$ cat config.mk
export PLATFORM = ihp-sg13g2
export DESIGN_NAME = lab2_proc_imul_iter
export DESIGN_NICKNAME = d
export VERILOG_FILES = /design/src/rtl/lab2_proc_imul_pkg.sv /design/src/rtl/lab2_proc_imul_iter_dpath.sv /design/src/rtl/lab2_proc_imul_iter.sv
export SDC_FILE = /design/constraint.sdc
export NUM_CORES = 1
export LEC_CHECK = 0
export BUFFER_PORTS_ARGS = -buffer_cell sg13g2_buf_2
export CELL_PAD_IN_SITES_DETAIL_PLACEMENT = 0
export CELL_PAD_IN_SITES_GLOBAL_PLACEMENT = 1
export CORE_MARGIN = 25
export CORE_UTILIZATION = 35
export CTS_BUF_LIST = sg13g2_buf_2
export DETAILED_ROUTE_END_ITERATION = 10
export PLACE_DENSITY_LB_ADDON = 0.3
export SYNTH_ARGS = -nofsm -noshare
export SYNTH_HDL_FRONTEND = slang
export SYNTH_SLANG_ARGS = --single-unit
$ cat constraint.sdc
create_clock -name clk -period 1.98 [get_ports clk]
set_input_delay 0.099 -clock clk [delete_from_list [all_inputs] [get_ports clk]]
set_output_delay 0.099 -clock clk [all_outputs]
set_load 0.02 [all_outputs]
$ cat src/rtl/lab2_proc_imul_pkg.sv
// Shared types and sizing for the iterative multiplier; no logic, no latency.
// Backpressure is handled by the val/rdy FSM in lab2_proc_imul_iter.
package lab2_proc_imul_pkg;

    typedef enum logic [1:0] {
        IMUL_IDLE,
        IMUL_CALC,
        IMUL_DONE
    } imul_state_e;

    localparam int IMUL_NBITS = 32;

endpackage

$ cat src/rtl/lab2_proc_imul_iter_dpath.sv
// Shift-and-add datapath: operand/result/counter registers, one partial product per step.
// One cycle per load/shift step; holds all state whenever neither enable is asserted.
// Option LAB2_PROC_IMUL_EARLY_EXIT_EN additionally exports b_zero.
module lab2_proc_imul_iter_dpath
    import lab2_proc_imul_pkg::*;
#(
    parameter int NBITS = IMUL_NBITS
) (
    input  logic             clk,
    input  logic             reset_n,
    input  logic             load_en,
    input  logic             shift_en,
    input  logic             add_en,
    input  logic [NBITS-1:0] req_a,
    input  logic [NBITS-1:0] req_b,
    output logic             b_lsb,
`ifdef LAB2_PROC_IMUL_EARLY_EXIT_EN
    output logic             b_zero,
`endif
    output logic             cnt_last,
    output logic [NBITS-1:0] result
);

    localparam int CW = $clog2(NBITS) + 1;

    logic [NBITS-1:0] a_q, a_d;
    logic [NBITS-1:0] b_q, b_d;
    logic [NBITS-1:0] result_q, result_d;
    logic [CW-1:0]    counter_q, counter_d;

    always_comb begin
        a_d       = a_q;
        b_d       = b_q;
        result_d  = result_q;
        counter_d = counter_q;
        if (load_en) begin
            a_d       = req_a;
            b_d       = req_b;
            result_d  = '0;
            counter_d = '0;
        end else if (shift_en) begin
            if (add_en) begin
                result_d = result_q + a_q;
            end
            a_d       = a_q << 1;
            b_d       = b_q >> 1;
            counter_d = counter_q + CW'(1);
        end
    end

    always_ff @(posedge clk) begin
        if (!reset_n) begin
            a_q       <= '0;
            b_q       <= '0;
            result_q  <= '0;
            counter_q <= '0;
        end else begin
            a_q       <= a_d;
            b_q       <= b_d;
            result_q  <= result_d;
            counter_q <= counter_d;
        end
    end

    assign b_lsb    = b_q[0];
`ifdef LAB2_PROC_IMUL_EARLY_EXIT_EN
    assign b_zero   = (b_q == '0);
`endif
    assign cnt_last = (counter_q == CW'(NBITS - 1));
    assign result   = result_q;

endmodule

$ cat src/rtl/lab2_proc_imul_iter.sv
// Iterative NBITS x NBITS multiplier (low half of product) with val/rdy request/response.
// Latency NBITS CALC cycles; with LAB2_PROC_IMUL_EARLY_EXIT_EN, stops once b_reg drains to zero.
// One operation in flight; DONE holds result until resp_rdy, req_rdy low outside IDLE.
module lab2_proc_imul_iter
    import lab2_proc_imul_pkg::*;
#(
    parameter int NBITS = IMUL_NBITS
) (
    input  logic             clk,
    input  logic             reset_n,
    input  logic             req_val,
    output logic             req_rdy,
    input  logic [NBITS-1:0] req_a,
    input  logic [NBITS-1:0] req_b,
    output logic             resp_val,
    input  logic             resp_rdy,
    output logic [NBITS-1:0] resp_msg
);

    imul_state_e state_q, state_d;
    logic        req_rdy_q, req_rdy_d;
    logic        resp_val_q, resp_val_d;
    logic        load_en, shift_en, add_en;
    logic        b_lsb, cnt_last;
`ifdef LAB2_PROC_IMUL_EARLY_EXIT_EN
    logic        b_zero;
`endif

    always_comb begin
        state_d  = state_q;
        load_en  = 1'b0;
        shift_en = 1'b0;
        add_en   = 1'b0;
        case (state_q)
            IMUL_IDLE: begin
                if (req_val) begin
                    load_en = 1'b1;
                    state_d = IMUL_CALC;
                end
            end
            IMUL_CALC: begin
`ifdef LAB2_PROC_IMUL_EARLY_EXIT_EN
                // Remaining multiplier bits are all zero: result is already final.
                if (b_zero) begin
                    state_d = IMUL_DONE;
                end else begin
                    shift_en = 1'b1;
                    add_en   = b_lsb;
                    if (cnt_last) state_d = IMUL_DONE;
                end
`else
                shift_en = 1'b1;
                add_en   = b_lsb;
                if (cnt_last) state_d = IMUL_DONE;
`endif
            end
            IMUL_DONE: begin
                if (resp_rdy) state_d = IMUL_IDLE;
            end
            default: state_d = IMUL_IDLE;
        endcase
        req_rdy_d  = (state_d == IMUL_IDLE);
        resp_val_d = (state_d == IMUL_DONE);
    end

    always_ff @(posedge clk) begin
        if (!reset_n) begin
            state_q    <= IMUL_IDLE;
            req_rdy_q  <= 1'b1;
            resp_val_q <= 1'b0;
        end else begin
            state_q    <= state_d;
            req_rdy_q  <= req_rdy_d;
            resp_val_q <= resp_val_d;
        end
    end

    lab2_proc_imul_iter_dpath #(.NBITS(NBITS)) u_dpath (
        .clk      (clk),
        .reset_n  (reset_n),
        .load_en  (load_en),
        .shift_en (shift_en),
        .add_en   (add_en),
        .req_a    (req_a),
        .req_b    (req_b),
        .b_lsb    (b_lsb),
`ifdef LAB2_PROC_IMUL_EARLY_EXIT_EN
        .b_zero   (b_zero),
`endif
        .cnt_last (cnt_last),
        .result   (resp_msg)
    );

    assign req_rdy  = req_rdy_q;
    assign resp_val = resp_val_q;

endmodule

==> summary.md, run 1 <==
| Metric | Value |
|---|---|
| Fillers | 2095 |
| Number of input and output port buffers inserted | 101 |
| Overall die area | 0.0558 mm2 |
| Launch point of the critical path | u_dpath.result[6] |
| Total half-perimeter wirelength after legalization and detailed placement | 21500 um |
| End point of the critical path | u_dpath.result[19] |
| Number of antenna repair diodes | 0 |
| Share of the clock period used by the worst path | between 90% and 100% |
| Pwr dens | 273 mW/mm2 |
| Slew headroom | between 80% and 90% |
| Startpoint of the lowest-slack hold path | req_b[31] |
| Ports | 102 |
| P&R area growth vs syn | 25.0% |
| Total of warnings raised by yosys | 1 |
| Vias in the first global route | 6687 |
| Final design instance area without fill | 0.0152 mm2 |
| Startpoint of the lowest-slack register-to-register path | u_dpath.result[6] |
| Core area | 0.0336 mm2 |
| Number of standard cells after synthesis | 832 |
| FMAX | 0.521 GHz |
| Vertical extent of the die | ~240 um |
| Mean post-synth cell area | between 10 and 15 um2 |
| Length of routed wiring on Metal2 | 14800 um |
| Nets@finish | 1210 |
| Worst setup slack for register-to-register paths | 0.06 ns |
| Total number of vias | 6455 |
| DR WL Metal4 | 218 um |
| Peak VDD IR | 6470 uV |
| Post-route worst hold slack | 0.281 ns |
| Number of buffers added by the clock tree synthesis step | 17 |
| Worst hold path cell count | 4 |
| Grt ovf | 0 |
| Global placement routability congestion | 0.505 |
| Number of failing setup endpoints in the final timing report | 0 |
| Run status | finished, violations left |
| Reported leakage power | 1210 nW |
| Number of distinct library cell variants in the gate-level netlist after synthesis | 35 |
| DIE WIDTH | 236 um |
| Proportion of layout cells with a drive suffix above 1 | between 10% and 20% |
| Total count of hold-check failures in the final report | 0 |
| Routed length on Metal3 | 12900 um |
| Setup Crit Path Kind | flop to flop |
| Final antenna-violating net count | 0 |
| Worst reg2reg path depth | 13 |
| HP Class | input pin to flop |
| Ys flop type | dfrbpq_1 |
| Initial Utilization | 36.1% |
| Global-route wire length before repair | 42900 um |
| Cell Area, Placed | approximately 0.014 mm2 |
| Number of max-slew violations in the final report | 0 |
| Clock transition at path regs | 0.09 ns |
| Worst path arrival time | between 2 and 2.5 ns |
| Number of storage elements in the synthesis netlist | 105 |
| WL final | roughly 28000 um |
| Total chip power | 4.14 mW |
| Final worst path period need | 1.92 ns |
| Remaining DRCs | 0 |
| Tapcell count | 0 |
| Clock tree from TritonCTS | done |
| MaxCap Viol Count | 0 |
| Overall global routing resource usage | 6.62% |
| Synth Cell Area | between 0.01 and 0.015 mm2 |
| Clock root cell | buf_2 |
| Violations in the final reports | fanout limit |
| Worst path required time | 2.23 ns |
| Vias/cell | 5.63 |
| Worst-Skew Late Latency | approximately 0.37 ns |
| Clock tree buffer depth | 2 |
| Violation count after the first detailed-route iteration | around 290 |
| Largest driver fanout on the critical path | 6 |
| Level count of the clock H-tree | 4 |
| Slew @ Worst Pin | ~0.47 ns |
| RSZ-0062 raised after global routing | yes |
| Sinks on the clock net | 105 |
| Kind of capture point of the worst setup path | flop |
| Kind of launch point of the worst setup path | flop |
| Pins over their fanout limit | 1 |
| Number of rows created at floorplan | 48 |
| Initial antenna violation count | 0 |
| Pin count of the biggest net entering global routing | 17 |
| Portion of the post-synthesis area used by sequential elements | 42.4% |
| Final routed wire length divided by cell count | between 20 and 25 um |
| Reg-to-reg critical path endpoint | u_dpath.result[19] |
| Worst clock skew | 0.0191 ns |
| Number of optimization iterations in the first detailed-route pass | 5 |
## cell usage after synthesis (10+ instances only)
master,number,area [um2]
dfrbpq_1,105,5140
a21oi_1,100,907
nand2_1,99,719
nor2_1,88,639
a22oi_1,70,759
buf_1,51,370
xnor2_1,39,566
o21ai_1,37,336
inv_1,29,158
nand3_1,29,263
and2_1,19,172
a221oi_1,18,261
nand4_1,17,185
nor3_1,16,145
buf_2,13,118
buf_4,12,174
xor2_1,12,174
nor4_1,10,109
or2_1,10,90.7
## what timing repair did
item / in CTS / in global routing
endpoints found under the hold margin: 68 / 0
hold buffers: 68 / 0
setup endpoints to repair: 0 / 12
resized for setup: 0 / 35
setup buffers: 0 / 12
## critical path, cell delays in order, from the launching register on
cell	delay, ns
dfrbpq_2	0.21
or2_1	0.13
a221oi_1	0.18
a21oi_1	0.10
a22oi_1	0.23
buf_2	0.15
o21ai_1	0.10
buf_2	0.14
nand4_1	0.06
nand4_1	0.13
buf_2	0.13
nor4_2	0.14
nor2_1	0.07
nand4_1	0.04
## per-layer routing
layer   up-vias  part of all wire (%)  track usage (%)
Metal5        -                 0.025                0
Metal4        2                  0.78                0
Metal3       53                    46             11.3
Metal2     2899                    53             15.6
Metal1     3501                     -                -
## worst min-delay path by stage
stage / to / slack [ns]
floorplan: req_rdy / 0.16
global placement: req_rdy / 0.27
detailed placement: req_rdy / 0.27
CTS: u_dpath.b_q[31] / 0.24
global route: state_q[1] / 0.22
finish: u_dpath.b_q[31] / 0.28
## flip-flops by register name, summed over array words and instances (netlist names)
signal / flops
u_dpath.b_q: 32
req_rdy: 1
u_dpath.counter_q: 6
u_dpath.result: 32
u_dpath.a_q: 32
state_q: 2
## power breakdown
group / switching, mW / internal [mW] / total [mW]
Sequential: 0.0610 / 2.95 / 3.01
Combinational: 0.257 / 0.221 / 0.478
Clock: 0.476 / 0.180 / 0.657
## logic make-up after synthesis
| logic type | Yosys count | synth area share (%) |
|---|---|---|
| AND/OR/NAND/NOR | 324 | 22.9 |
| AO/OA/AOI/OAI | 234 | 19.6 |
| buffers and inverters | 112 | 8.13 |
| flip-flops | 105 | 42.4 |
| XOR/XNOR | 51 | 6.11 |
| multiplexers | 5 | 0.763 |
| other | 1 | 0.0599 |
## cells in the final DEF, fill, tap and decap left out, drive strengths merged, types with 19 or more instances in the layout
master and instances:
a21oi 100, a22oi 70, and2 19, buf 219, dfrbpq 105, dlygate4sd3 68
inv 36, nand2 99, nand3 29, nor2 88, o21ai 37, tiehi 105
xnor2 39
## metrics by stage
| step | util, % | TNS (ns) | instances | setup WS (ns) |
|---|---|---|---|---|
| 2_1_floorplan | - | 0 | 936 | 0.238 |
| 3_3_place_gp | 40.5 | 0 | 1043 | 0.0719 |
| 3_5_place_dp | 40.5 | 0 | 1043 | 0.0718 |
| 4_1_cts | 44.4 | 0 | 1135 | 0.0406 |
| 5_1_grt | 45.1 | -0.369 | 1147 | -0.0834 |
| 6_report | 45.1 | 0 | 1147 | 0.0609 |
## layout make-up
class,instances,area [um2],share of cell area (%)
Timing Repair Buffer,270,2780,18.4
Sequential cell,105,5170,34.1
Multi-Input combinational cell,614,6090,40.2
Tie cell,105,762,5.03
Inverter,29,158,1.04
Clock buffer,17,154,1.02
Clock inverter,7,38.1,0.251
Note: power is estimated with default switching activity, not from simulation.
==> inputs of run 2 (changes only) <==
--- a/config.mk
+++ b/config.mk
@@ -6,8 +6,8 @@
 export NUM_CORES = 1
 export LEC_CHECK = 0
 export BUFFER_PORTS_ARGS = -buffer_cell sg13g2_buf_2
-export CELL_PAD_IN_SITES_DETAIL_PLACEMENT = 0
-export CELL_PAD_IN_SITES_GLOBAL_PLACEMENT = 1
+export CELL_PAD_IN_SITES_DETAIL_PLACEMENT = 1
+export CELL_PAD_IN_SITES_GLOBAL_PLACEMENT = 2
 export CORE_MARGIN = 25
 export CORE_UTILIZATION = 35
 export CTS_BUF_LIST = sg13g2_buf_2
==> run 2 against run 1 <==
The run still ends with fanout limit unresolved. Register-to-register slack gained 0.04 ns. Sequential power is essentially flat. Setup slack gained 0.041 ns. Critical path type unchanged. Largest power group unchanged.
==> summary.md, run 2 (same netlist as run 1, synthesis figures left out) <==
| Metric | Value |
|---|---|
| Remaining DRCs | 0 (unchanged) |
| Kind of capture point of the worst setup path | flop (unchanged) |
| Number of buffers and inverters on the critical path | 2 (was 3) |
| Number of input and output port buffers inserted | 101 (unchanged) |
| MaxCap Viol Count | 0 (unchanged) |
| Critical path, cell by cell | a22oi_1 -> o21ai_1 -> buf_2 -> and3_2 -> a221oi_1 -> buf_2 -> nor4_2 -> nor3_2 -> o21ai_1 -> xnor2_1 -> or3_1 -> a21oi_1 (was or2_1 -> a221oi_1 -> a21oi_1 -> a22oi_1 -> buf_2 -> o21ai_1 -> buf_2 -> nand4_1 -> nand4_1 -> buf_2 -> nor4_2 -> nor2_1 -> nand4_1) |
| Number of buffers added by the clock tree synthesis step | 17 (unchanged) |
| Clock root cell | buf_2 (unchanged) |
| P&R area growth vs syn | 25.8% (was 25.0%) |
| Initial antenna violation count | 0 (unchanged) |
| Overall global routing resource usage | 7.21% (was 6.62%) |
| Violation count after the first detailed-route iteration | 344 (was 287) |
| Setup Crit Path Kind | flop to flop (unchanged) |
| FMAX | 0.532 GHz (was 0.521 GHz) |
| Register Area | 0.00517 mm2 (about the same) |
| Pwr dens | 273 mW/mm2 (about the same) |
| Sinks on the clock net | 105 (unchanged) |
| Share of the clock period used by the worst path | 94.9% (was 96.9%) |
| Most common library cell in the layout ignoring fill and taps | buf_2 (unchanged) |
| Peak VDD IR | 6890 uV (was 6470 uV) |
| Worst-Skew Late Latency | 0.39 ns (was 0.37 ns) |
| Reported leakage power | 1110 nW (was 1210 nW) |
| Post-route worst hold slack | 0.255 ns (was 0.281 ns) |
| Worst path required time | 2.25 ns (was 2.23 ns) |
| HP Class | input pin to flop (unchanged) |
| Run status | finished, violations left (unchanged) |
| Global-route wire length before repair | 46600 um (was 42900 um) |
| Tapcell count | 0 (unchanged) |
| Routed length on Metal3 | 13000 um (was 12900 um) |
| Final worst path period need | 1.88 ns (was 1.92 ns) |
| Fillers | 2423 (was 2095) |
| DR WL Metal4 | 570 um (was 218 um) |
| Number of max-slew violations in the final report | 0 (unchanged) |
| WL final | 30000 um (was 27900 um) |
| Slew headroom | 85.4% (was 81.4%) |
| Combined area of the multi-input logic cells | 0.00604 mm2 (was 0.00609 mm2) |
| Vias/cell | 5.71 (was 5.63) |
| Kind of launch point of the worst setup path | flop (unchanged) |
| Number of optimization iterations in the first detailed-route pass | 4 (was 5) |
| Violations in the final reports | fanout limit (unchanged) |
| Number of antenna repair diodes | 0 (unchanged) |
| Top library cells by usage in the layout, fill and taps aside | buf_2, buf_1, tiehi, nand2_1, a21oi_1 (was buf_2, tiehi, nand2_1, a21oi_1, dfrbpq_1) |
| Worst clock skew | 0.0242 ns (was 0.0191 ns) |
| Number of failing setup endpoints in the final timing report | 0 (unchanged) |
| Final antenna-violating net count | 0 (unchanged) |
| Final routed wire length divided by cell count | 25.7 um (was 24.3 um) |
| Slew @ Worst Pin | 0.366 ns (was 0.466 ns) |
| Largest driver fanout on the critical path | 4 (was 6) |
| DIE WIDTH | 236 um (unchanged) |
| Clock tree buffer depth | 2 (unchanged) |
| Clock tree from TritonCTS | done (unchanged) |
| Grt ovf | 0 (unchanged) |
| Total count of hold-check failures in the final report | 0 (unchanged) |
| Family with the most delay on the worst path | simple AND/OR/NAND/NOR gates (was compound AO/OA/AOI/OAI gates) |
| Clock transition at path regs | 0.10 ns (was 0.09 ns) |
| Pins over their fanout limit | 1 (unchanged) |
| Delay of the slowest critical-path stage | 0.23 ns (about the same) |
| Ports | 102 (unchanged) |
| Global placement routability congestion | 0.505 (about the same) |
| Top layer reached by signal wires | Metal4 (was Metal5) |
| Total number of vias | 6659 (was 6455) |
| Worst path arrival time | 2.15 ns (was 2.17 ns) |
| Initial Utilization | 36.1% (unchanged) |
| Vias in the first global route | 7142 (was 6687) |
| Number of rows created at floorplan | 48 (unchanged) |
| Proportion of layout cells with a drive suffix above 1 | 13.9% (was 14.7%) |
| Overall die area | 0.0558 mm2 (unchanged) |
| Nets@finish | 1229 (was 1210) |
| Pin count of the biggest net entering global routing | 17 (unchanged) |
| Level count of the clock H-tree | 4 (unchanged) |
| Length of routed wiring on Metal2 | 16500 um (was 14800 um) |
| Total chip power | 4.16 mW (was 4.14 mW) |
| Vertical extent of the die | 236 um (unchanged) |
| Cell with the biggest individual delay on the critical path | dfrbpq_2 (was a22oi_1) |
| Total half-perimeter wirelength after legalization and detailed placement | 23200 um (was 21500 um) |
| Core area | 0.0336 mm2 (unchanged) |
## run 2: cell count changes in the layout (fill, tap and decap cells not counted), sizes merged
cell,before,now
buf,219,238
## run 2: layout make-up
class | instances | share of cell area [%]
repair buffers | 289 | 19.2
clock inverters | 7 | 0.250
tie cells | 105 | 4.99
clock buffers | 17 | 1.01
inverters | 29 | 1.03
multi-input cells | 614 | 39.6
flip-flops and latches | 105 | 33.9
## run 2: through the flow
| stage | cell area [um2] | worst slack, ns | instances | TNS (ns) | utilization (%) |
|---|---|---|---|---|---|
| global placement | 13700 | 0.0603 | 1054 | 0 | 40.8 |
| global route | 15300 | -0.0488 | 1166 | -0.0942 | 45.4 |
| floorplan | 12900 | 0.238 | 936 | 0 | - |
| finish | 15300 | 0.102 | 1166 | 0 | 45.4 |
| CTS | 15000 | 0.00438 | 1147 | 0 | 44.7 |
| detailed placement | 13700 | 0.0353 | 1055 | 0 | 40.8 |
## run 2: worst register-to-register path: stages, from the launching register on
cell,delay (ns)
dfrbpq_2,0.23
a22oi_1,0.09
o21ai_1,0.16
buf_2,0.14
and3_2,0.17
a221oi_1,0.05
buf_2,0.12
nor4_2,0.22
nor3_2,0.07
o21ai_1,0.18
xnor2_1,0.13
or3_1,0.14
a21oi_1,0.07
## run 2: power by group
part	internal [mW]	switching (mW)	total (mW)
logic	0.222	0.264	0.486
registers	2.95	0.0575	3.00
clock network	0.180	0.493	0.674
## run 2: timing repair
action / in CTS / in global routing
setup buffers: 0 / 19
hold buffers: 68 / 0
endpoints found under the hold margin: 70 / 0
resized for setup: 0 / 25
setup endpoints to repair: 0 / 16
## run 2: path summary, 6_finish.rpt
check	from	endpoint	slack, ns	cells after the start
worst max-delay path	u_dpath.result[0]	u_dpath.result[9]	0.10	12
worst min-delay path	reset_n	req_rdy	0.26	3
worst max register to register	u_dpath.result[0]	u_dpath.result[9]	0.10	12
worst min register to register	u_dpath.b_q[23]	u_dpath.b_q[23]	0.31	2
## run 2: metal layers
| metal | vias to the layer above | global-route usage (%) |
|---|---|---|
| Metal1 | 3545 | - |
| Metal5 | - | 0 |
| Metal2 | 3030 | 17.9 |
| Metal4 | 0 | 0.166 |
| Metal3 | 84 | 11.5 |
==> inputs of run 3 (changes only) <==
--- a/config.mk
+++ b/config.mk
@@ -10,7 +10,7 @@
 export CELL_PAD_IN_SITES_GLOBAL_PLACEMENT = 2
 export CORE_MARGIN = 25
 export CORE_UTILIZATION = 35
-export CTS_BUF_LIST = sg13g2_buf_2
+export CTS_BUF_LIST = sg13g2_buf_8
 export DETAILED_ROUTE_END_ITERATION = 10
 export PLACE_DENSITY_LB_ADDON = 0.3
 export SYNTH_ARGS = -nofsm -noshare
==> run 3 against run 2 <==
The run still ends with fanout limit unresolved. Register-to-register slack about the same. Setup slack about the same. Wire length is 3.4% lower. Count of clock-buffer cells in the layout unchanged. Clock skew is 0.018 ns lower. Sequential cell count did not move. Sequential power increased by 1%. Critical path depth did not move. Sequential share of layout area up 2.1 points. Critical path type unchanged. Largest cell class unchanged.
==> summary.md, run 3 (same netlist as run 1, synthesis figures left out) <==
| Metric | Value |
|---|---|
| Run status | finished, violations left (unchanged) |
| Violations in the final reports | fanout limit (unchanged) |
| Global placement routability congestion | 0.505 (unchanged) |
| Overall global routing resource usage | 6.99% (was 7.21%) |
| Remaining DRCs | 0 (unchanged) |
| Pins over their fanout limit | 1 (unchanged) |
| Peak VDD IR | 3930 uV (was 6890 uV) |
| Final core utilization | 42.7% (was 45.4%) |
| Vias in the first global route | 6831 (was 7142) |
| HP Class | input pin to flop (unchanged) |
| Worst path arrival time | 1.99 ns (was 2.15 ns) |
| FMAX | 0.532 GHz (about the same) |
| P&R area growth vs syn | 18.4% (was 25.8%) |
| MaxCap Viol Count | 0 (unchanged) |
| Largest driver fanout on the critical path | 5 (was 4) |
| Number of optimization iterations in the first detailed-route pass | 5 (was 4) |
| Slew headroom | 85.1% (was 85.4%) |
| Switching share of power | 18.9% (was 19.6%) |
| Kind of capture point of the worst setup path | flop (unchanged) |
| Final design instance area without fill | 0.0144 mm2 (was 0.0153 mm2) |
| Grt ovf | 0 (unchanged) |
| Ports | 102 (unchanged) |
| Share of the clock period used by the worst path | 94.9% (about the same) |
| Worst setup slack for register-to-register paths | 0.10 ns (about the same) |
| Final antenna-violating net count | 0 (unchanged) |
| Proportion of layout cells with a drive suffix above 1 | 14.4% (was 13.9%) |
| Kind of launch point of the worst setup path | flop (unchanged) |
| Final worst path period need | 1.88 ns (about the same) |
| Level count of the clock H-tree | 4 (unchanged) |
| Launch point of the critical path | u_dpath.a_q[1] (was u_dpath.result[0]) |
| Clock tree from TritonCTS | done (unchanged) |
| DIE WIDTH | 236 um (unchanged) |
| Setup ws final | 0.102 ns (about the same) |
| Clock tree buffer depth | 2 (unchanged) |
| Vertical extent of the die | 236 um (unchanged) |
| Clock transition at path regs | 0.04 ns (was 0.10 ns) |
| Share of total power in sequential cells | 65.4% (was 72.1%) |
| Overall die area | 0.0558 mm2 (unchanged) |
| Total half-perimeter wirelength after legalization and detailed placement | 23200 um (unchanged) |
| Switching power | 877 uW (was 814 uW) |
| Number of rows created at floorplan | 48 (unchanged) |
| Reported leakage power | 1150 nW (was 1110 nW) |
| Family with the most delay on the worst path | simple AND/OR/NAND/NOR gates (unchanged) |
| Total count of hold-check failures in the final report | 0 (unchanged) |
| Dpl ws | 0.0353 ns (unchanged) |
| Pwr dens | 324 mW/mm2 (was 273 mW/mm2) |
| Number of buffers and inverters on the critical path | 2 (unchanged) |
| Final routed wire length divided by cell count | 26.5 um (was 25.7 um) |
| Clock share of power | 26.0% (was 16.2%) |
| Critical path, cell by cell | a22oi_1 -> o21ai_1 -> buf_2 -> and3_2 -> a221oi_1 -> buf_2 -> nor4_2 -> nor3_2 -> o21ai_1 -> xnor2_1 -> or3_1 -> a21oi_1 (unchanged) |
| Setup Crit Path Kind | flop to flop (unchanged) |
| Slew @ Worst Pin | 0.373 ns (was 0.366 ns) |
| Delay of the slowest critical-path stage | 0.22 ns (was 0.23 ns) |
| Worst reg2reg path depth | 12 (unchanged) |
| WL final | 28900 um (was 30000 um) |
| Number of buffers added by the clock tree synthesis step | 17 (unchanged) |
| Cell with the biggest individual delay on the critical path | dfrbpq_2 (unchanged) |
| Number of antenna repair diodes | 0 (unchanged) |
| Most common library cell in the layout ignoring fill and taps | buf_2 (unchanged) |
| Core area | 0.0336 mm2 (unchanged) |
| End point of the critical path | u_dpath.result[9] (unchanged) |
| Worst path required time | 2.09 ns (was 2.25 ns) |
| Reg-to-reg critical path endpoint | u_dpath.result[9] (unchanged) |
| Tapcell count | 0 (unchanged) |
| Cell Area, Placed | 0.0137 mm2 (unchanged) |
| Internal power consumption | 3.78 mW (was 3.35 mW) |
| Total number of vias | 6357 (was 6659) |
| Fillers | 2469 (was 2423) |
| Worst clock skew | 0.00593 ns (was 0.0242 ns) |
| Initial antenna violation count | 0 (unchanged) |
| Number of max-slew violations in the final report | 0 (unchanged) |
| Global-route wire length before repair | 44900 um (was 46600 um) |
| Post-route worst hold slack | 0.0369 ns (was 0.255 ns) |
| Initial Utilization | 36.1% (unchanged) |
| Startpoint of the lowest-slack register-to-register path | u_dpath.a_q[1] (was u_dpath.result[0]) |
| Clock root cell | buf_8 (was buf_2) |
| Number of failing setup endpoints in the final timing report | 0 (unchanged) |
| Total chip power | 4.65 mW (was 4.16 mW) |
| Sinks on the clock net | 105 (unchanged) |
| Total stage count of the critical path | 12 (unchanged) |
| Vias/cell | 5.81 (was 5.71) |
| Violation count after the first detailed-route iteration | 285 (was 344) |
| Pin count of the biggest net entering global routing | 17 (unchanged) |
| Number of input and output port buffers inserted | 101 (unchanged) |
| Top library cells by usage in the layout, fill and taps aside | buf_2, tiehi, buf_1, nand2_1, a21oi_1 (was buf_2, buf_1, tiehi, nand2_1, a21oi_1) |
| Worst-Skew Late Latency | 0.24 ns (was 0.39 ns) |
| Nets@finish | 1157 (was 1229) |
| Combinational group share of total power | 8.6% (was 11.7%) |
## run 3: cell count changes in the layout (fill, tap and decap cells not counted), sizes merged
cell / previous run / this run
dlygate4sd3: 68 / 0
buf: 238 / 234
## run 3: cell type report
cell class	instances	area, um2	share of cell area [%]
multi-input cells	614	6050	42.1
flip-flops and latches	105	5160	35.9
repair buffers	217	1800	12.5
tie cells	105	762	5.31
clock buffers	17	401	2.79
inverters	29	158	1.10
clock inverters	7	38.1	0.265
## run 3: through the flow
| step | setup TNS [ns] | instances |
|---|---|---|
| finish | 0 | 1094 |
| global route | -0.0675 | 1094 |
| CTS | 0 | 1079 |
| detailed placement | 0 | 1055 |
| global placement | 0 | 1054 |
| floorplan | 0 | 936 |
## run 3: power by group through the flow
stage          logic, mW  registers [mW]  clock network [mW]
2_1_floorplan      0.288            3.04                   0
3_3_place_gp       0.398            3.07                   0
3_5_place_dp       0.400            3.07                   0
4_1_cts            0.401            3.04                1.25
5_1_grt            0.457            3.05                1.34
6_report           0.401            3.04                1.21
## run 3: how the worst min path moves through the flow
stage	start	end	slack [ns]	cells past startpoint
after floorplan	reset_n	req_rdy	0.16	1
after global placement	reset_n	state_q[1]	0.28	3
after detailed placement	reset_n	state_q[1]	0.28	3
after CTS	reset_n	state_q[1]	0.02	3
after global routing	reset_n	state_q[1]	0.007	3
final	reset_n	state_q[1]	0.04	3
## run 3: metal layers
layer,part of all wire (%),wire (um),GRT usage [%]
Metal5,0,0,0
Metal4,2.3,654,0.103
Metal3,44,12800,11.4
Metal2,53,15400,17.1
## run 3: repair_timing
action,4_1_cts,5_1_grt
hold buffers,0,0
endpoints found under the setup margin,0,16
setup buffers,0,15
resized for setup,0,21
## run 3: worst reg2reg max path, stage delays in order, from the launching register on
cell,delay [ns]
dfrbpq_2,0.22
a22oi_1,0.08
o21ai_1,0.17
buf_2,0.14
and3_2,0.17
a221oi_1,0.05
buf_2,0.12
nor4_2,0.22
nor3_2,0.07
o21ai_1,0.18
xnor2_1,0.13
or3_1,0.14
a21oi_1,0.07
